--- src/rtl/aes_cu_pkg.sv ---
// rtl/aes_cu_pkg.sv - shared types, select encodings and round-count helper for the AES round controller
package aes_cu_pkg;

  // Controller states; E* walk the encrypt schedule, D* the decrypt schedule
  typedef enum logic [3:0] {
    ST_WAIT_KEY = 4'd0,
    ST_LOAD     = 4'd1,
    ST_E0       = 4'd2,
    ST_EX       = 4'd3,
    ST_EN       = 4'd4,
    ST_D0       = 4'd5,
    ST_DX       = 4'd6,
    ST_DN       = 4'd7,
    ST_DONE     = 4'd8
  } state_t;

  // Round-stage source select feeding the state register
  localparam logic [1:0] RS_ARK = 2'd0;
  localparam logic [1:0] RS_BS  = 2'd1;
  localparam logic [1:0] RS_MC  = 2'd2;

  // Default round counts per key length
  localparam int NR_128_DEF = 10;
  localparam int NR_192_DEF = 12;
  localparam int NR_256_DEF = 14;

  // KL code to round count: 01 -> 128-bit, 00 -> 192-bit, 1x -> 256-bit
  function automatic int nr_of(input logic [1:0] kl,
                               input int n128 = NR_128_DEF,
                               input int n192 = NR_192_DEF,
                               input int n256 = NR_256_DEF);
    if (kl[1])
      return n256;
    else if (kl[0])
      return n128;
    else
      return n192;
  endfunction

endpackage

--- src/rtl/aes_round_cnt.sv ---
// rtl/aes_round_cnt.sv - round counter with last-round compare and round-key index mapping
module aes_round_cnt #(
  parameter int RCNT_W = 4
) (
  input  logic              i_clk,
  input  logic              i_rst,
  input  logic              i_clr,
  input  logic              i_en,
  input  logic              i_map_en,
  input  logic              i_down,
  input  logic [RCNT_W-1:0] i_nr,
  output logic              o_eq_last,
  output logic [RCNT_W-1:0] o_rk_idx
);

  logic [RCNT_W-1:0] r_cnt;
  logic [RCNT_W-1:0] w_nr_m1;

  // Round counter: cleared when a block starts (or is abandoned), steps once per round
  always_ff @(posedge i_clk or posedge i_rst) begin
    if (i_rst)
      r_cnt <= '0;
    else if (i_clr)
      r_cnt <= '0;
    else if (i_en)
      r_cnt <= r_cnt + 1'b1;
  end

  assign w_nr_m1   = i_nr - 1'b1;
  assign o_eq_last = (r_cnt == w_nr_m1);

  // Encrypt walks keys upward from 0, decrypt walks them downward from Nr
  always_comb begin
    o_rk_idx = '0;
    if (i_map_en)
      o_rk_idx = i_down ? (i_nr - r_cnt) : r_cnt;
  end

endmodule

--- src/rtl/aes_round_ctrl.sv ---
// rtl/aes_round_ctrl.sv - AES round sequencing FSM; optional abort input under AES_CU_ABORT_EN
module aes_round_ctrl
  import aes_cu_pkg::*;
#(
  parameter int RCNT_W = 4,
  parameter int NR_128 = NR_128_DEF,
  parameter int NR_192 = NR_192_DEF,
  parameter int NR_256 = NR_256_DEF
) (
  input  logic              CLK,
  input  logic              CLR,
  input  logic              enc_dec,
  input  logic [1:0]        KL,
  input  logic              KF,
  input  logic              in_valid,
`ifdef AES_CU_ABORT_EN
  input  logic              abort,
`endif
  output logic              in_ready,
  output logic              out_valid,
  input  logic              out_ready,
  output logic              SE,
  output logic              SCLR,
  output logic              sel_in,
  output logic              sel_bs,
  output logic              sel_mc,
  output logic              sel_ark,
  output logic              sel_st,
  output logic              sel_fin,
  output logic [1:0]        sel_rs,
  output logic [RCNT_W-1:0] rk_idx,
  output logic              busy
);

  state_t            r_state;
  logic [RCNT_W-1:0] r_nr;
  logic              r_enc;

  logic w_accept;
  logic w_abort;
  logic w_cnt_en;
  logic w_cnt_clr;
  logic w_eq_last;

  assign w_accept = (r_state == ST_LOAD) && KF && in_valid;

`ifdef AES_CU_ABORT_EN
  assign w_abort = abort && (r_state != ST_WAIT_KEY);
`else
  assign w_abort = 1'b0;
`endif

  assign w_cnt_en  = (r_state == ST_E0) || (r_state == ST_EX) ||
                     (r_state == ST_D0) || (r_state == ST_DX);
  assign w_cnt_clr = w_accept || w_abort;

  // Round count and direction are frozen at accept so later KL/enc_dec changes are ignored
  always_ff @(posedge CLK or posedge CLR) begin
    if (CLR) begin
      r_nr  <= RCNT_W'(NR_128);
      r_enc <= 1'b1;
    end else if (w_accept) begin
      r_nr  <= RCNT_W'(nr_of(KL, NR_128, NR_192, NR_256));
      r_enc <= enc_dec;
    end
  end

  // State sequencing; KF is only looked at outside the round states
  always_ff @(posedge CLK or posedge CLR) begin
    if (CLR) begin
      r_state <= ST_WAIT_KEY;
    end else if (w_abort) begin
      r_state <= ST_WAIT_KEY;
    end else begin
      case (r_state)
        ST_WAIT_KEY: if (KF) r_state <= ST_LOAD;
        ST_LOAD: begin
          if (!KF)
            r_state <= ST_WAIT_KEY;
          else if (in_valid)
            r_state <= enc_dec ? ST_E0 : ST_D0;
        end
        ST_E0:   r_state <= ST_EX;
        ST_EX:   if (w_eq_last) r_state <= ST_EN;
        ST_EN:   r_state <= ST_DONE;
        ST_D0:   r_state <= ST_DX;
        ST_DX:   if (w_eq_last) r_state <= ST_DN;
        ST_DN:   r_state <= ST_DONE;
        ST_DONE: if (out_ready) r_state <= KF ? ST_LOAD : ST_WAIT_KEY;
        default: r_state <= ST_WAIT_KEY;
      endcase
    end
  end

  aes_round_cnt #(
    .RCNT_W (RCNT_W)
  ) u_cnt (
    .i_clk     (CLK),
    .i_rst     (CLR),
    .i_clr     (w_cnt_clr),
    .i_en      (w_cnt_en),
    .i_map_en  (busy),
    .i_down    (~r_enc),
    .i_nr      (r_nr),
    .o_eq_last (w_eq_last),
    .o_rk_idx  (rk_idx)
  );

  // Moore decode of datapath selects, register control and handshakes
  always_comb begin
    sel_in    = 1'b0;
    sel_bs    = 1'b1;
    sel_rs    = RS_BS;
    sel_mc    = 1'b1;
    sel_ark   = 1'b0;
    sel_st    = 1'b1;
    sel_fin   = 1'b0;
    SE        = 1'b1;
    SCLR      = 1'b0;
    in_ready  = 1'b0;
    out_valid = 1'b0;
    busy      = 1'b0;
    case (r_state)
      ST_WAIT_KEY: begin
        SE   = 1'b0;
        SCLR = 1'b1;
      end
      ST_LOAD: begin
        sel_in   = 1'b1;
        in_ready = KF;
      end
      ST_E0: begin
        sel_bs  = 1'b0;
        sel_rs  = RS_ARK;
        sel_mc  = 1'b0;
        sel_ark = 1'b1;
        busy    = 1'b1;
      end
      ST_EX: begin
        busy = 1'b1;
      end
      ST_EN: begin
        sel_fin = 1'b1;
        busy    = 1'b1;
      end
      ST_D0: begin
        sel_bs  = 1'b0;
        sel_rs  = RS_ARK;
        sel_mc  = 1'b0;
        sel_ark = 1'b1;
        sel_st  = 1'b0;
        busy    = 1'b1;
      end
      ST_DX: begin
        sel_bs  = 1'b0;
        sel_rs  = RS_MC;
        sel_mc  = 1'b0;
        sel_ark = 1'b1;
        sel_st  = 1'b0;
        busy    = 1'b1;
      end
      ST_DN: begin
        sel_bs  = 1'b0;
        sel_rs  = RS_MC;
        sel_mc  = 1'b0;
        sel_ark = 1'b1;
        busy    = 1'b1;
      end
      ST_DONE: begin
        SE        = 1'b0;
        out_valid = 1'b1;
      end
      default: begin
        SE   = 1'b0;
        SCLR = 1'b1;
      end
    endcase
  end

endmodule

--- config.mk ---
export PLATFORM = asap7
export DESIGN_NAME = aes_round_ctrl
export DESIGN_NICKNAME = d
export VERILOG_FILES = /design/src/rtl/aes_cu_pkg.sv /design/src/rtl/aes_round_cnt.sv /design/src/rtl/aes_round_ctrl.sv
export SDC_FILE = /design/constraint.sdc
export NUM_CORES = 1
export LEC_CHECK = 0
export ABC_CLOCK_PERIOD_IN_PS = 795
export BUFFER_PORTS_ARGS = -buffer_cell BUFx2_ASAP7_75t_R
export CAP_MARGIN = 30
export CORE_ASPECT_RATIO = 1.1
export CORE_MARGIN = 1
export CORE_UTILIZATION = 59
export CORNER = TC
export DETAILED_ROUTE_END_ITERATION = 8
export MAX_ROUTING_LAYER = M5
export PLACE_DENSITY = 0.92
export SLEW_MARGIN = 5
export SYNTH_ARGS = -nofsm -noshare
export SYNTH_HDL_FRONTEND = slang
export SYNTH_SLANG_ARGS = --single-unit
--- constraint.sdc ---
# times in ps, capacitances in fF
create_clock -name CLK -period 795 [get_ports CLK]
set_input_delay 159 -clock CLK [delete_from_list [all_inputs] [get_ports CLK]]
set_output_delay 159 -clock CLK [all_outputs]
set_load 2 [all_outputs]
# Yosys cells after proc, flatten, opt, wreduce, memory -nomap -nowiden
# Index checks and enable logic that the tools add are counted.
# op_classes
n_addsub,3
n_eq_ne,14
mux,26
n_reduce_logical,16
# op_table
cell,n
4-bit 2-to-1 mux,10
4-bit one-hot mux with 8 select lines,1
4-bit by 3-bit equality test with 1-bit output (second input constant),4
1-bit 2-to-1 mux,11
3-bit 2-to-1 mux,3
4-bit by 2-bit equality test with 1-bit output (second input constant),2
2-bit OR reduction,4
8-bit OR reduction,1
7-bit OR reduction,1
6-bit OR reduction,1
5-bit AND reduction,1
4-bit by 1-bit adder with 4-bit output (second input constant),1
4-bit by 1-bit equality test with 1-bit output (second input constant),1
4-bit equality test,1
4-bit equality test (second input constant),1
4-bit logical NOT,1
2-bit by 1-bit inequality test with 1-bit output (second input constant),2
2-bit inequality test (second input constant),2
2-bit one-hot mux with 2 select lines,1
4-bit OR reduction,1
4-bit by 1-bit subtractor with 4-bit output (second input constant),1
4-bit subtractor,1
1-bit logical OR,3
3-bit inequality test (second input constant),1
2 further kinds,3
# totals
register_bits,13
input_bits,8

# Logic depth before layout (Yosys ltp)
# Gate-level depths: netlist of the first run.
# depth
depth_word,6
depth_mapped,7
ltp_nobuf,5

# Modules after synthesis
# Synthesis of the first run repeated with hierarchy kept, for this count alone.
# hier_totals
cells_unflattened,145
area_unflattened_um2,17.321
# by_module_without_submodules
mod,instances,cells_each,area_per_inst_um2,seq_area_each_um2
aes_round_ctrl,1,86,10.191,2.654
aes_round_cnt,1,59,7.130,1.516

# Least setup slack after synthesis of the first run
# Ideal clock, no wire load.
# synth_path
path_kind,register to output
start,register u_cnt.r_cnt[0]
end,output port rk_idx[2]
t_arrival_ps,218.0
setup_slack_ps,418.0
stages_incl_launch_ff,6
n_path_buf,0
path_cell_list,DFFASRHQNx1 > INVx1 > FAx1 > XOR2x2 > AND3x1 > OA21x2
# synth_via
elab_chain_cells,3
# synth_lines
item,line_no,text
"start, declared",aes_round_cnt.sv:16,logic [RCNT_W-1:0] r_cnt;
"start signal, assigned",aes_round_cnt.sv:26,r_cnt <= r_cnt + 1'b1;
4-bit subtractor,aes_round_cnt.sv:36,o_rk_idx = i_down ? (i_nr - r_cnt) : r_cnt;
4-bit 2-to-1 mux,aes_round_cnt.sv:36,
4-bit 2-to-1 mux,aes_round_cnt.sv:35,if (i_map_en)
"end, declared",aes_round_ctrl.sv:31,"output logic [RCNT_W-1:0] rk_idx,"
# Every way passes these cells.

# Final worst setup path of the first run
# layout_path
start,register r_state[1]
end,output port rk_idx[1]
# layout_via
elab_chain_cells,4
elab_cells_between_ends,9
# layout_lines
item,line_no,text
"start, declared",aes_round_ctrl.sv:35,state_t r_state;
"start signal, assigned",aes_round_ctrl.sv:81,r_state <= enc_dec ? ST_E0 : ST_D0;
"start signal, assigned",aes_round_ctrl.sv:89,ST_DONE: if (out_ready) r_state <= KF ? ST_LOAD : ST_WAIT_KEY;
4-bit by 2-bit equality test with 1-bit output / 4-bit by 3-bit equality test with 1-bit output (equally long branches),aes_round_ctrl.sv:123,case (r_state)
6-bit OR reduction (no source line) (*),n/a,
1-bit 2-to-1 mux (*),aes_round_ctrl.sv:123,
4-bit 2-to-1 mux (*),aes_round_cnt.sv:35,
# Mark *: on every way between the ends. The rest lies on a longest branch, timed or not.

==> results of run 1 <==
## power breakdown
| group | leakage, nW | switching, mW | internal, mW | total, mW |
|---|---|---|---|---|
| Combinational | 10.1 | 0.0538 | 0.0658 | 0.120 |
| Sequential | 1.93 | 0.0201 | 0.0276 | 0.0477 |
| Clock | 0.273 | 0.00538 | 0.00509 | 0.0105 |
## worst register-to-register path, stage delays in order (launching register included)
cell and delay [ps]:
DFFASRHQNx1 104, INVx1 45, AND3x1 28, OR5x1 62, OAI21x1 18, AND3x2 30
## sequential cells by signal, summed over array words and instances (netlist names)
register     flops
r_state          4
r_enc            1
u_cnt.r_cnt      4
r_nr             2
## final cells by class
| class | instances | area (µm²) | share of cell area [%] |
|---|---|---|---|
| multi-input cells | 81 | 8.88 | 50.6 |
| flip-flops and latches | 11 | 4.17 | 23.8 |
| repair buffers | 24 | 1.75 | 9.97 |
| well taps | 38 | 1.11 | 6.31 |
| inverters | 19 | 0.875 | 4.98 |
| tie cells | 11 | 0.481 | 2.74 |
| clock buffers | 4 | 0.292 | 1.66 |
## cells by family (layout without fill, tap and decap cells)
logic type / count (synthesis) / after routing / share of synthesized area, %
other cells: 1 / 11 / 0.287
simple gates: 47 / 47 / 30.4
buf+inv: 31 / 47 / 14.0
flops: 11 / 11 / 27.4
fa+ha+maj: 3 / 3 / 3.07
xor+xnor: 6 / 6 / 6.61
compound gates: 25 / 25 / 18.3
## worst paths after layout
check | from | slack (ps) | to
setup / recovery | r_state[1]$_DFFE_PP0P_ | 346 | rk_idx[1]
hold / removal | r_nr[2]$_DFFE_PP0P_ | 77 | r_nr[2]$_DFFE_PP0P_
setup reg to reg | r_state[1]$_DFFE_PP0P_ | 490 | u_cnt.r_cnt[3]$_DFFE_PP0P_
hold reg to reg | r_nr[2]$_DFFE_PP0P_ | 77 | r_nr[2]$_DFFE_PP0P_
max in group asynchronous | CLR | 608 | r_nr[1]$_DFFE_PP1P_
min in group asynchronous | CLR | 137 | u_cnt.r_cnt[1]$_DFFE_PP0P_
## synth_stat cells (2+ instances only)
| library cell | n |
|---|---|
| BUFx6f | 5 |
| AO21x1 | 7 |
| AND3x1 | 13 |
| OA211x2 | 4 |
| OR3x1 | 7 |
| AND4x1 | 4 |
| DFFASRHQNx1 | 11 |
| OR2x2 | 2 |
| BUFx2 | 6 |
| NAND2x1 | 5 |
| XNOR2x1 | 3 |
| AND2x2 | 4 |
| AOI21x1 | 3 |
| OA21x2 | 7 |
| AND2x4 | 2 |
| INVx1 | 17 |
| OR4x1 | 2 |
| XNOR2x2 | 2 |
| MAJx2 | 2 |
## routing by layer
layer	vias up	wire length, µm	track usage, %
M5	0	13	3.25
M6	0	0	-
M1	451	-	-
M3	58	136	14.9
M2	592	95	13.6
M7	-	0	-
M4	15	16	0.966
## per-stage QoR
stage          instances  area, µm²  total power [mW]
2_1_floorplan        134       15.7             0.157
3_3_place_gp         184       17.3             0.166
3_5_place_dp         184       17.3             0.168
4_1_cts              188       17.6             0.178
5_1_grt              188       17.6             0.185
6_report             188       17.6             0.178
==> report_table.html, run 1 <==
<table>
<tr><th>Metric</th><th>Value</th></tr>
<tr><th colspan="2">Place</th></tr>
<tr><td>Worst slack at placement</td><td>375 ps</td></tr>
<tr><td>Final HPWL from detailed placement</td><td>217 µm</td></tr>
<tr><td>Final weighted congestion of routability-driven global placement</td><td>0.554</td></tr>
<tr><td>IO Port Bufs</td><td>24</td></tr>
<tr><th colspan="2">Synthesis</th></tr>
<tr><td>Yosys top cell area share</td><td>27.4%</td></tr>
<tr><td>Area of the mapped netlist</td><td>15.2 µm²</td></tr>
<tr><td>Sequential element share of the synthesized area</td><td>27.4%</td></tr>
<tr><td>Post-synthesis cell count</td><td>124</td></tr>
<tr><td>Post-synthesis area per instance</td><td>0.123 µm²</td></tr>
<tr><td>Cell types occupying the most area after synthesis</td><td>DFFASRHQNx1 27%, AND3x1 7.5%, INVx1 4.9%</td></tr>
<tr><td>Primary flip-flop cell chosen by synthesis mapping</td><td>DFFASRHQNx1</td></tr>
<tr><td>Synth Warn #</td><td>1</td></tr>
<tr><td>Synthesis-stage register bit count</td><td>11</td></tr>
<tr><td>Number of distinct library cell variants in the gate-level netlist after synthesis</td><td>37</td></tr>
<tr><td>Dominant cell type by area after synthesis</td><td>DFFASRHQNx1</td></tr>
<tr><td>Share of flip-flops with an asynchronous set or reset</td><td>100%</td></tr>
<tr><th colspan="2">Detailed routing</th></tr>
<tr><td>Number of routed nets with antenna violations</td><td>0</td></tr>
<tr><td>Final Routed Wirelength</td><td>261 µm</td></tr>
<tr><td>Initial DRC count</td><td>20</td></tr>
<tr><td>First drt pass iteration count</td><td>3</td></tr>
<tr><td>Remaining DRCs</td><td>0</td></tr>
<tr><td>WL per Instance</td><td>1.39 µm</td></tr>
<tr><td>Routed via count</td><td>1116</td></tr>
<tr><td>Average via count per standard cell</td><td>5.94</td></tr>
<tr><th colspan="2">STA</th></tr>
<tr><td>Slack of the critical path</td><td>346 ps</td></tr>
<tr><td>Worst slew margin relative to its limit</td><td>60.3%</td></tr>
<tr><td>Total Neg Setup Slack</td><td>0 ps</td></tr>
<tr><td>Final Hold Vio Count</td><td>0</td></tr>
<tr><td>Transition time of the tightest slew-check pin</td><td>127 ps</td></tr>
<tr><td>Post-route minimum period</td><td>449 ps</td></tr>
<tr><td>Worst setup skew after layout</td><td>3.08 ps</td></tr>
<tr><td>Maximum operating frequency</td><td>2230 MHz</td></tr>
<tr><td>Worst hold slack across all endpoints</td><td>76.7 ps</td></tr>
<tr><td>Share of the cycle needed by the critical path after routing</td><td>56.5%</td></tr>
<tr><td>Final count of pins violating max slew</td><td>0</td></tr>
<tr><td>Total of endpoints with negative setup slack in the final report</td><td>0</td></tr>
<tr><td>RSZ-0062 raised after global routing</td><td>false</td></tr>
<tr><th colspan="2">Global routing</th></tr>
<tr><td>First-pass GRT wire length</td><td>440 µm</td></tr>
<tr><td>Overall fraction of global-route tracks in use</td><td>8.76%</td></tr>
<tr><td>Overflow left after global routing</td><td>0</td></tr>
<tr><td>Vias in the first global route</td><td>1083</td></tr>
<tr><td>Largest net degree at the start of global routing</td><td>15</td></tr>
<tr><th colspan="2">Clocking</th></tr>
<tr><td>Number of resized instances in the post-cts repair step</td><td>0</td></tr>
<tr><td>Number of buffers created by CTS</td><td>3</td></tr>
<tr><td>Buffer type at the clock tree root</td><td>BUFx2</td></tr>
<tr><td>Setup repair bufs after CTS</td><td>0</td></tr>
<tr><td>Number of H-tree levels</td><td>1</td></tr>
<tr><td>Number of hold-repair buffers added at the cts stage</td><td>0</td></tr>
<tr><td>Clock tree from TritonCTS</td><td>done</td></tr>
<tr><td>Clock latency at the later pin of the worst-skew pair</td><td>40 ps</td></tr>
<tr><td>Clock sink count</td><td>11</td></tr>
<tr><td>Worst-case clock buffer depth</td><td>2</td></tr>
<tr><td>Clock-pin slew on the worst setup and hold paths</td><td>22 ps</td></tr>
<tr><th colspan="2">Setup path</th></tr>
<tr><td>Slowest CP cell</td><td>DFFASRHQNx1</td></tr>
<tr><td>WS Path Type</td><td>reg2out</td></tr>
<tr><td>Critical Path Fanout Max</td><td>13</td></tr>
<tr><td>Worst Setup Start Kind</td><td>flop</td></tr>
<tr><td>Count of cells along the worst register-to-register path</td><td>5</td></tr>
<tr><td>Required time of the worst setup path</td><td>636 ps</td></tr>
<tr><td>Top delay family on crit path</td><td>flip-flops</td></tr>
<tr><td>Worst path bufs/invs</td><td>2</td></tr>
<tr><td>Total number of cells along the worst setup path</td><td>4</td></tr>
<tr><td>Critical path cell sequence</td><td>INVx1 &gt; OA21x2 &gt; OA211x2 &gt; BUFx2</td></tr>
<tr><td>Critical Path End Type</td><td>primary output</td></tr>
<tr><td>Slowest stage delay, CP</td><td>104 ps</td></tr>
<tr><td>Arrival time worst endpoint</td><td>290 ps</td></tr>
<tr><th colspan="2">Finish</th></tr>
<tr><td>Share of the core filled with cells in the final layout</td><td>71.2%</td></tr>
<tr><td>Area growth syn-to-layout</td><td>15.3%</td></tr>
<tr><td>Total inserted antenna cells</td><td>0</td></tr>
<tr><td>Highest-count cells in the layout ignoring fill and taps</td><td>28 x BUFx2, 17 x INVx1, 13 x AND3x1, 11 x DFFASRHQNx1, 11 x TIEHIx1</td></tr>
<tr><td>Final net count</td><td>160</td></tr>
<tr><td>Share of cells above drive strength 1</td><td>38.7%</td></tr>
<tr><td>Commonest non-fill, non-tap cell in the layout</td><td>BUFx2</td></tr>
<tr><td>Filler instances</td><td>135</td></tr>
<tr><th colspan="2">Hold path</th></tr>
<tr><td>Hold crit path type</td><td>reg2reg</td></tr>
<tr><td>Number of instances on the worst hold path</td><td>1</td></tr>
<tr><th colspan="2">Pwr</th></tr>
<tr><td>Peak VDD IR</td><td>4.05 mV</td></tr>
<tr><td>Total leakage power</td><td>12.3 nW</td></tr>
<tr><td>Power Density</td><td>10100 nW/µm²</td></tr>
<tr><th colspan="2">Floorplanning</th></tr>
<tr><td>Row cnt</td><td>19</td></tr>
<tr><td>Die outline area</td><td>50.1 µm²</td></tr>
<tr><td>Starting utilization of the core area</td><td>61.7%</td></tr>
<tr><td>Chip width</td><td>6.84 µm</td></tr>
<tr><td>Vert. Die Dim</td><td>7.33 µm</td></tr>
<tr><td>Boundary Pins</td><td>25</td></tr>
<tr><td>Core region area</td><td>24.7 µm²</td></tr>
<tr><th colspan="2">Run status</th></tr>
<tr><td>Run status</td><td>finished clean</td></tr>
<tr><th colspan="2">Run</th></tr>
<tr><td>MaxCap Viol Count</td><td>0</td></tr>
</table>
Note: power is estimated with default switching activity, not from simulation.
==> run 2, diff against run 1 <==
--- a/config.mk
+++ b/config.mk
@@ -5,16 +5,16 @@
 export SDC_FILE = /design/constraint.sdc
 export NUM_CORES = 1
 export LEC_CHECK = 0
-export ABC_CLOCK_PERIOD_IN_PS = 795
+export ABC_CLOCK_PERIOD_IN_PS = 448
 export BUFFER_PORTS_ARGS = -buffer_cell BUFx2_ASAP7_75t_R
 export CAP_MARGIN = 30
 export CORE_ASPECT_RATIO = 1.1
 export CORE_MARGIN = 1
-export CORE_UTILIZATION = 59
+export CORE_UTILIZATION = 55
 export CORNER = TC
 export DETAILED_ROUTE_END_ITERATION = 8
 export MAX_ROUTING_LAYER = M5
-export PLACE_DENSITY = 0.92
+export PLACE_DENSITY = 0.87
 export SLEW_MARGIN = 5
 export SYNTH_ARGS = -nofsm -noshare
 export SYNTH_HDL_FRONTEND = slang
==> constraint.sdc (replaced) <==
# times in ps, capacitances in fF
create_clock -name CLK -period 448 [get_ports CLK]
set_input_delay 89.6 -clock CLK [delete_from_list [all_inputs] [get_ports CLK]]
set_output_delay 89.6 -clock CLK [all_outputs]
set_load 2 [all_outputs]
==> run 2 against run 1 <==
Effect of this change: clock skew down 0.37 ps; sequential cell count unchanged; first-iteration DRC count up 80%; routed wire length up 5.4%; largest power group unchanged; critical path depth up 2; hold slack worse by 9.3 ps; global-route usage up 0.25 points; sequential share of layout area down 0.20 points; utilization down 5.2 points; count of clock-buffer cells in the layout unchanged; sequential power up 69%; critical path type unchanged; combinational power up 83%.
==> report_table.html, run 2 (same netlist as run 1, synthesis figures left out) <==
<table>
<tr><th>Metric</th><th>Value</th></tr>
<tr><th colspan="2">Run status</th></tr>
<tr><td>Run status</td><td>finished clean</td></tr>
<tr><th colspan="2">Pwr</th></tr>
<tr><td>Total leakage power</td><td>12.4 nW</td></tr>
<tr><td>Power Density</td><td>18000 nW/µm²</td></tr>
<tr><td>Peak VDD IR</td><td>6.87 mV</td></tr>
<tr><th colspan="2">Finish</th></tr>
<tr><td>Highest-count cells in the layout ignoring fill and taps</td><td>28 x BUFx2, 17 x INVx1, 13 x AND3x1, 11 x DFFASRHQNx1, 11 x TIEHIx1</td></tr>
<tr><td>Regs by FF count</td><td>r_state x4, u_cnt.r_cnt x4, r_nr x2</td></tr>
<tr><td>Share of cells above drive strength 1</td><td>39.1%</td></tr>
<tr><td>Finished layout cell area</td><td>17.7 µm²</td></tr>
<tr><td>Final cell count without fillers</td><td>191</td></tr>
<tr><td>Final net count</td><td>161</td></tr>
<tr><td>Total inserted antenna cells</td><td>0</td></tr>
<tr><td>Area growth syn-to-layout</td><td>16.3%</td></tr>
<tr><td>Commonest non-fill, non-tap cell in the layout</td><td>BUFx2</td></tr>
<tr><th colspan="2">Clocking</th></tr>
<tr><td>Clock-pin slew on the worst setup and hold paths</td><td>20 ps</td></tr>
<tr><td>Number of resized instances in the post-cts repair step</td><td>0</td></tr>
<tr><td>Worst-case clock buffer depth</td><td>2</td></tr>
<tr><td>Number of hold-repair buffers added at the cts stage</td><td>0</td></tr>
<tr><td>Buffer type at the clock tree root</td><td>BUFx2</td></tr>
<tr><td>Clock sink count</td><td>11</td></tr>
<tr><td>Setup repair bufs after CTS</td><td>0</td></tr>
<tr><td>Clock tree from TritonCTS</td><td>done</td></tr>
<tr><td>Number of H-tree levels</td><td>1</td></tr>
<tr><td>Number of buffers created by CTS</td><td>3</td></tr>
<tr><td>Clock latency at the later pin of the worst-skew pair</td><td>41 ps</td></tr>
<tr><th colspan="2">Detailed routing</th></tr>
<tr><td>Initial DRC count</td><td>36</td></tr>
<tr><td>Number of routed nets with antenna violations</td><td>0</td></tr>
<tr><td>Final Routed Wirelength</td><td>275 µm</td></tr>
<tr><td>M2 Routed Length</td><td>97 µm</td></tr>
<tr><td>Remaining DRCs</td><td>0</td></tr>
<tr><td>Detailed-routed wire length on M4</td><td>20 µm</td></tr>
<tr><td>Average via count per standard cell</td><td>6.07</td></tr>
<tr><td>Routed via count</td><td>1159</td></tr>
<tr><td>WL per Instance</td><td>1.44 µm</td></tr>
<tr><td>First drt pass iteration count</td><td>2</td></tr>
<tr><td>M3 wire length</td><td>138 µm</td></tr>
<tr><th colspan="2">Setup path</th></tr>
<tr><td>WS Path Type</td><td>reg2out</td></tr>
<tr><td>Launch instance of the worst register-to-register path</td><td>r_state[0]$_DFFE_PP0P_</td></tr>
<tr><td>Arrival time worst endpoint</td><td>291 ps</td></tr>
<tr><td>Count of cells along the worst register-to-register path</td><td>5</td></tr>
<tr><td>Slowest stage delay, CP</td><td>75 ps</td></tr>
<tr><td>Critical Path End Type</td><td>primary output</td></tr>
<tr><td>Worst setup slack for register-to-register paths</td><td>145 ps</td></tr>
<tr><td>Slowest CP cell</td><td>DFFASRHQNx1</td></tr>
<tr><td>Critical Path Fanout Max</td><td>5</td></tr>
<tr><td>RR Endpoint</td><td>u_cnt.r_cnt[3]$_DFFE_PP0P_</td></tr>
<tr><td>Worst Setup Start Kind</td><td>flop</td></tr>
<tr><td>Required time of the worst setup path</td><td>358 ps</td></tr>
<tr><td>Critical path cell sequence</td><td>INVx1 &gt; FAx1 &gt; XOR2x2 &gt; AND3x1 &gt; OA21x2 &gt; BUFx2</td></tr>
<tr><th colspan="2">Global routing</th></tr>
<tr><td>Vias in the first global route</td><td>1118</td></tr>
<tr><td>Overall fraction of global-route tracks in use</td><td>9.01%</td></tr>
<tr><td>Overflow left after global routing</td><td>0</td></tr>
<tr><td>Largest net degree at the start of global routing</td><td>15</td></tr>
<tr><td>First-pass GRT wire length</td><td>471 µm</td></tr>
<tr><th colspan="2">STA</th></tr>
<tr><td>RSZ-0062 raised after global routing</td><td>false</td></tr>
<tr><td>Final count of pins violating max slew</td><td>0</td></tr>
<tr><td>Post-route minimum period</td><td>381 ps</td></tr>
<tr><td>Total of endpoints with negative setup slack in the final report</td><td>0</td></tr>
<tr><td>Transition time of the tightest slew-check pin</td><td>132 ps</td></tr>
<tr><td>Share of the cycle needed by the critical path after routing</td><td>85.0%</td></tr>
<tr><td>Final Hold Vio Count</td><td>0</td></tr>
<tr><td>Worst slew margin relative to its limit</td><td>58.8%</td></tr>
<tr><td>Maximum operating frequency</td><td>2630 MHz</td></tr>
<tr><td>Total Neg Setup Slack</td><td>0 ps</td></tr>
<tr><td>Slack of the critical path</td><td>67.1 ps</td></tr>
<tr><td>Worst setup skew after layout</td><td>2.71 ps</td></tr>
<tr><th colspan="2">Floorplanning</th></tr>
<tr><td>Core region area</td><td>26.8 µm²</td></tr>
<tr><td>Chip width</td><td>7.02 µm</td></tr>
<tr><td>Starting utilization of the core area</td><td>56.7%</td></tr>
<tr><td>Die outline area</td><td>52.7 µm²</td></tr>
<tr><td>Row cnt</td><td>20</td></tr>
<tr><td>Vert. Die Dim</td><td>7.52 µm</td></tr>
<tr><td>Boundary Pins</td><td>25</td></tr>
<tr><th colspan="2">Place</th></tr>
<tr><td>IO Port Bufs</td><td>24</td></tr>
<tr><td>Cell total after placement</td><td>187</td></tr>
<tr><td>Placement-stage cell area</td><td>17.4 µm²</td></tr>
<tr><td>Final HPWL from detailed placement</td><td>220 µm</td></tr>
<tr><td>Worst slack at placement</td><td>115 ps</td></tr>
<tr><td>Final weighted congestion of routability-driven global placement</td><td>0.576</td></tr>
<tr><th colspan="2">Hold path</th></tr>
<tr><td>Hold crit path type</td><td>in2async</td></tr>
<tr><th colspan="2">Run</th></tr>
<tr><td>MaxCap Viol Count</td><td>0</td></tr>
</table>
[run 2: changes by cell type in the layout (fill, tap and decap cells not counted), sizes merged]
| cell | before | now |
|---|---|---|
| BUF | 28 | 29 |
[run 2: power by group]
| group | switching, mW | internal, mW |
|---|---|---|
| logic | 0.102 | 0.118 |
| registers | 0.0315 | 0.0490 |
| clock network | 0.00969 | 0.00903 |
| total | 0.143 | 0.176 |
[run 2: area by class of cell]
| cell class | instances | area [µm²] |
|---|---|---|
| fillers | 156 | 9.13 |
| multi-input cells | 81 | 8.88 |
| flip-flops and latches | 11 | 4.17 |
| repair buffers | 25 | 1.84 |
| well taps | 40 | 1.17 |
| inverters | 19 | 0.875 |
| tie cells | 11 | 0.481 |
| clock buffers | 4 | 0.292 |
[run 2: layer usage]
metal / global-route usage [%] / up-vias / part of all wire (%)
M7: - / - / 0
M6: - / 0 / 0
M5: 4.74 / 0 / 6.5
M4: 1.10 / 18 / 7.3
M3: 13.4 / 75 / 50
M2: 14.7 / 613 / 35
M1: - / 453 / -
[run 2: critical path: cells and delay by family (launching register included)]
family | cells | cell delay, ps
buffers and inverters | 2 | 56
AOI/OAI and AO/OA | 1 | 21
xor gates and xnor gates | 1 | 42
and+or+nand+nor | 1 | 25
adders and majority gates | 1 | 30
DFF | 1 | 75
[run 2: how the worst max path moves through the flow]
| stage | from | endpoint | slack (ps) | cells after the start |
|---|---|---|---|---|
| after floorplan | u_cnt.r_cnt[0]$_DFFE_PP0P_ | rk_idx[2] | 140 | 5 |
| after global placement | u_cnt.r_cnt[0]$_DFFE_PP0P_ | rk_idx[2] | 121 | 6 |
| after detailed placement | u_cnt.r_cnt[0]$_DFFE_PP0P_ | rk_idx[2] | 115 | 6 |
| after CTS | u_cnt.r_cnt[0]$_DFFE_PP0P_ | rk_idx[2] | 67 | 6 |
| after global routing | u_cnt.r_cnt[0]$_DFFE_PP0P_ | rk_idx[2] | 58 | 6 |
| final | u_cnt.r_cnt[0]$_DFFE_PP0P_ | rk_idx[2] | 67 | 6 |
[run 2: stage by stage]
stage | power (mW) | hold slack [ps] | util, %
2_1_floorplan | 0.278 | 72.0 | -
3_3_place_gp | 0.297 | 76.4 | 64.9
3_5_place_dp | 0.301 | 78.9 | 64.9
4_1_cts | 0.320 | 66.9 | 66.0
5_1_grt | 0.332 | 68.6 | 66.0
6_report | 0.319 | 67.4 | 66.0
==> run 3, diff against run 2 <==
--- a/config.mk
+++ b/config.mk
@@ -5,16 +5,16 @@
 export SDC_FILE = /design/constraint.sdc
 export NUM_CORES = 1
 export LEC_CHECK = 0
-export ABC_CLOCK_PERIOD_IN_PS = 448
+export ABC_CLOCK_PERIOD_IN_PS = 441
 export BUFFER_PORTS_ARGS = -buffer_cell BUFx2_ASAP7_75t_R
-export CAP_MARGIN = 30
+export CAP_MARGIN = 20
 export CORE_ASPECT_RATIO = 1.1
 export CORE_MARGIN = 1
-export CORE_UTILIZATION = 55
+export CORE_UTILIZATION = 59
 export CORNER = TC
 export DETAILED_ROUTE_END_ITERATION = 8
 export MAX_ROUTING_LAYER = M5
-export PLACE_DENSITY = 0.87
+export PLACE_DENSITY = 0.86
 export SLEW_MARGIN = 5
 export SYNTH_ARGS = -nofsm -noshare
 export SYNTH_HDL_FRONTEND = slang
==> constraint.sdc (replaced) <==
# times in ps, capacitances in fF
create_clock -name CLK -period 441 [get_ports CLK]
set_input_delay 88.2 -clock CLK [delete_from_list [all_inputs] [get_ports CLK]]
set_output_delay 88.2 -clock CLK [all_outputs]
set_load 2 [all_outputs]
==> run 3 against run 2 <==
Effect of this change: routed wire length is 3.6% higher; global-route usage is 0.59 points higher; combinational power hardly changed; sequential cell count stayed put; via count is 2.6% higher; register-to-register slack hardly changed; count of clock-buffer cells in the layout stayed put; cell count is 1.0% lower; critical path depth stayed put; clock skew is 0.17 ps higher; critical path type unchanged.
==> report_table.html, run 3 (same netlist as run 1, synthesis figures left out) <==
<table>
<tr><th>Metric</th><th>Value</th></tr>
<tr><th colspan="2">Clocking</th></tr>
<tr><td>Clock latency at the later pin of the worst-skew pair</td><td>40 ps</td></tr>
<tr><td>Number of hold-repair buffers added at the cts stage</td><td>0</td></tr>
<tr><td>Setup repair bufs after CTS</td><td>0</td></tr>
<tr><td>Buffer type at the clock tree root</td><td>BUFx2</td></tr>
<tr><td>Number of resized instances in the post-cts repair step</td><td>0</td></tr>
<tr><td>Clock sink count</td><td>11</td></tr>
<tr><td>Number of H-tree levels</td><td>1</td></tr>
<tr><td>Worst-case clock buffer depth</td><td>2</td></tr>
<tr><td>Clock-pin slew on the worst setup and hold paths</td><td>22 ps</td></tr>
<tr><td>Number of buffers created by CTS</td><td>3</td></tr>
<tr><td>Clock tree from TritonCTS</td><td>done</td></tr>
<tr><th colspan="2">Floorplanning</th></tr>
<tr><td>Starting utilization of the core area</td><td>61.7%</td></tr>
<tr><td>Chip width</td><td>6.84 µm</td></tr>
<tr><td>Boundary Pins</td><td>25</td></tr>
<tr><td>Core region area</td><td>24.7 µm²</td></tr>
<tr><td>Vert. Die Dim</td><td>7.33 µm</td></tr>
<tr><td>Die outline area</td><td>50.1 µm²</td></tr>
<tr><td>Row cnt</td><td>19</td></tr>
<tr><th colspan="2">Detailed routing</th></tr>
<tr><td>M2 Routed Length</td><td>97 µm</td></tr>
<tr><td>WL per Instance</td><td>1.51 µm</td></tr>
<tr><td>First drt pass iteration count</td><td>2</td></tr>
<tr><td>Initial DRC count</td><td>36</td></tr>
<tr><td>Routed via count</td><td>1189</td></tr>
<tr><td>Average via count per standard cell</td><td>6.29</td></tr>
<tr><td>Final Routed Wirelength</td><td>285 µm</td></tr>
<tr><td>Number of routed nets with antenna violations</td><td>0</td></tr>
<tr><td>M3 wire length</td><td>149 µm</td></tr>
<tr><td>Remaining DRCs</td><td>0</td></tr>
<tr><td>Detailed-routed wire length on M4</td><td>19 µm</td></tr>
<tr><th colspan="2">STA</th></tr>
<tr><td>Total Neg Setup Slack</td><td>0 ps</td></tr>
<tr><td>Transition time of the tightest slew-check pin</td><td>126 ps</td></tr>
<tr><td>Worst slew margin relative to its limit</td><td>60.6%</td></tr>
<tr><td>Total of endpoints with negative setup slack in the final report</td><td>0</td></tr>
<tr><td>Worst hold slack across all endpoints</td><td>67.3 ps</td></tr>
<tr><td>Final count of pins violating max slew</td><td>0</td></tr>
<tr><td>Slack of the critical path</td><td>58.9 ps</td></tr>
<tr><td>RSZ-0062 raised after global routing</td><td>false</td></tr>
<tr><td>Post-route minimum period</td><td>382 ps</td></tr>
<tr><td>Worst setup skew after layout</td><td>2.88 ps</td></tr>
<tr><td>Maximum operating frequency</td><td>2620 MHz</td></tr>
<tr><td>Share of the cycle needed by the critical path after routing</td><td>86.6%</td></tr>
<tr><td>Final Hold Vio Count</td><td>0</td></tr>
<tr><th colspan="2">Finish</th></tr>
<tr><td>Filler instances</td><td>138</td></tr>
<tr><td>Final net count</td><td>161</td></tr>
<tr><td>Commonest non-fill, non-tap cell in the layout</td><td>BUFx2</td></tr>
<tr><td>Finished layout cell area</td><td>17.6 µm²</td></tr>
<tr><td>Share of cells above drive strength 1</td><td>39.1%</td></tr>
<tr><td>Highest-count cells in the layout ignoring fill and taps</td><td>28 x BUFx2, 17 x INVx1, 13 x AND3x1, 11 x DFFASRHQNx1, 11 x TIEHIx1</td></tr>
<tr><td>Total inserted antenna cells</td><td>0</td></tr>
<tr><td>Regs by FF count</td><td>r_state x4, u_cnt.r_cnt x4, r_nr x2</td></tr>
<tr><td>Area growth syn-to-layout</td><td>15.9%</td></tr>
<tr><th colspan="2">Pwr</th></tr>
<tr><td>Power Density</td><td>18300 nW/µm²</td></tr>
<tr><td>Peak VDD IR</td><td>6.03 mV</td></tr>
<tr><td>Total leakage power</td><td>12.4 nW</td></tr>
<tr><td>Power, Total</td><td>324 µW</td></tr>
<tr><th colspan="2">Setup path</th></tr>
<tr><td>RR Endpoint</td><td>u_cnt.r_cnt[3]$_DFFE_PP0P_</td></tr>
<tr><td>Count of cells along the worst register-to-register path</td><td>5</td></tr>
<tr><td>Required time of the worst setup path</td><td>353 ps</td></tr>
<tr><td>Launch instance of the worst register-to-register path</td><td>r_state[0]$_DFFE_PP0P_</td></tr>
<tr><td>Worst Setup Start Kind</td><td>flop</td></tr>
<tr><td>Critical Path Fanout Max</td><td>5</td></tr>
<tr><td>WS Path Type</td><td>reg2out</td></tr>
<tr><td>Critical Path End Type</td><td>primary output</td></tr>
<tr><td>Worst setup slack for register-to-register paths</td><td>145 ps</td></tr>
<tr><td>Arrival time worst endpoint</td><td>294 ps</td></tr>
<tr><th colspan="2">Run</th></tr>
<tr><td>MaxCap Viol Count</td><td>0</td></tr>
<tr><th colspan="2">Global routing</th></tr>
<tr><td>Largest net degree at the start of global routing</td><td>15</td></tr>
<tr><td>Overall fraction of global-route tracks in use</td><td>9.60%</td></tr>
<tr><td>First-pass GRT wire length</td><td>483 µm</td></tr>
<tr><td>Vias in the first global route</td><td>1140</td></tr>
<tr><td>Overflow left after global routing</td><td>0</td></tr>
<tr><th colspan="2">Place</th></tr>
<tr><td>Worst slack at placement</td><td>107 ps</td></tr>
<tr><td>Final HPWL from detailed placement</td><td>226 µm</td></tr>
<tr><td>Placement-stage cell area</td><td>17.4 µm²</td></tr>
<tr><td>IO Port Bufs</td><td>24</td></tr>
<tr><td>Final weighted congestion of routability-driven global placement</td><td>0.529</td></tr>
<tr><th colspan="2">Run status</th></tr>
<tr><td>Run status</td><td>finished clean</td></tr>
<tr><th colspan="2">Hold path</th></tr>
<tr><td>Hold crit path type</td><td>in2async</td></tr>
</table>
-- run 3: cell counts in the layout (fill, tap and decap cells not counted) --
No cell type changed its count.
-- run 3: critical path: stages, from the launching register on --
cell	delay (ps)
DFFASRHQNx1	76
INVx1	36
FAx1	31
XOR2x2	43
AND3x1	25
OA21x2	21
BUFx2	20
-- run 3: final cells by class --
| type | instances | area (µm²) | area share [%] |
|---|---|---|---|
| Tie cell | 11 | 0.481 | 2.73 |
| Multi-Input combinational cell | 81 | 8.88 | 50.3 |
| Sequential cell | 11 | 4.17 | 23.6 |
| Timing Repair Buffer | 25 | 1.84 | 10.4 |
| Clock buffer | 4 | 0.292 | 1.65 |
| Inverter | 19 | 0.875 | 4.96 |
| Tap cell | 38 | 1.11 | 6.28 |
-- run 3: worst max path at each step --
stage | from | to | slack, ps | cells past startpoint
after global routing | u_cnt.r_cnt[0]$_DFFE_PP0P_ | rk_idx[2] | 51 | 6
after detailed placement | u_cnt.r_cnt[0]$_DFFE_PP0P_ | rk_idx[2] | 107 | 6
after floorplan | u_cnt.r_cnt[0]$_DFFE_PP0P_ | rk_idx[2] | 135 | 5
after CTS | u_cnt.r_cnt[0]$_DFFE_PP0P_ | rk_idx[2] | 59 | 6
after global placement | u_cnt.r_cnt[0]$_DFFE_PP0P_ | rk_idx[2] | 114 | 6
final | u_cnt.r_cnt[0]$_DFFE_PP0P_ | rk_idx[2] | 59 | 6
-- run 3: stage by stage --
step           cells  util, %
6_report         189     71.6
3_3_place_gp     185     70.4
3_5_place_dp     185     70.4
5_1_grt          189     71.6
4_1_cts          189     71.6
2_1_floorplan    134        -
-- run 3: where the power goes --
group | total, mW | leakage, nW | switching, mW | internal (mW)
clock network | 0.0191 | 0.273 | 0.00989 | 0.00919
logic | 0.223 | 10.2 | 0.103 | 0.120
registers | 0.0820 | 1.93 | 0.0322 | 0.0498
-- run 3: metal layers --
| metal | up-vias | GRT usage (%) | part of all wire, % |
|---|---|---|---|
| M1 | 454 | - | - |
| M2 | 645 | 14.0 | 34 |
| M3 | 73 | 16.8 | 52 |
| M4 | 17 | 1.13 | 6.7 |
| M5 | 0 | 3.95 | 6.7 |
| M6 | 0 | - | 0 |
| M7 | - | - | 0 |
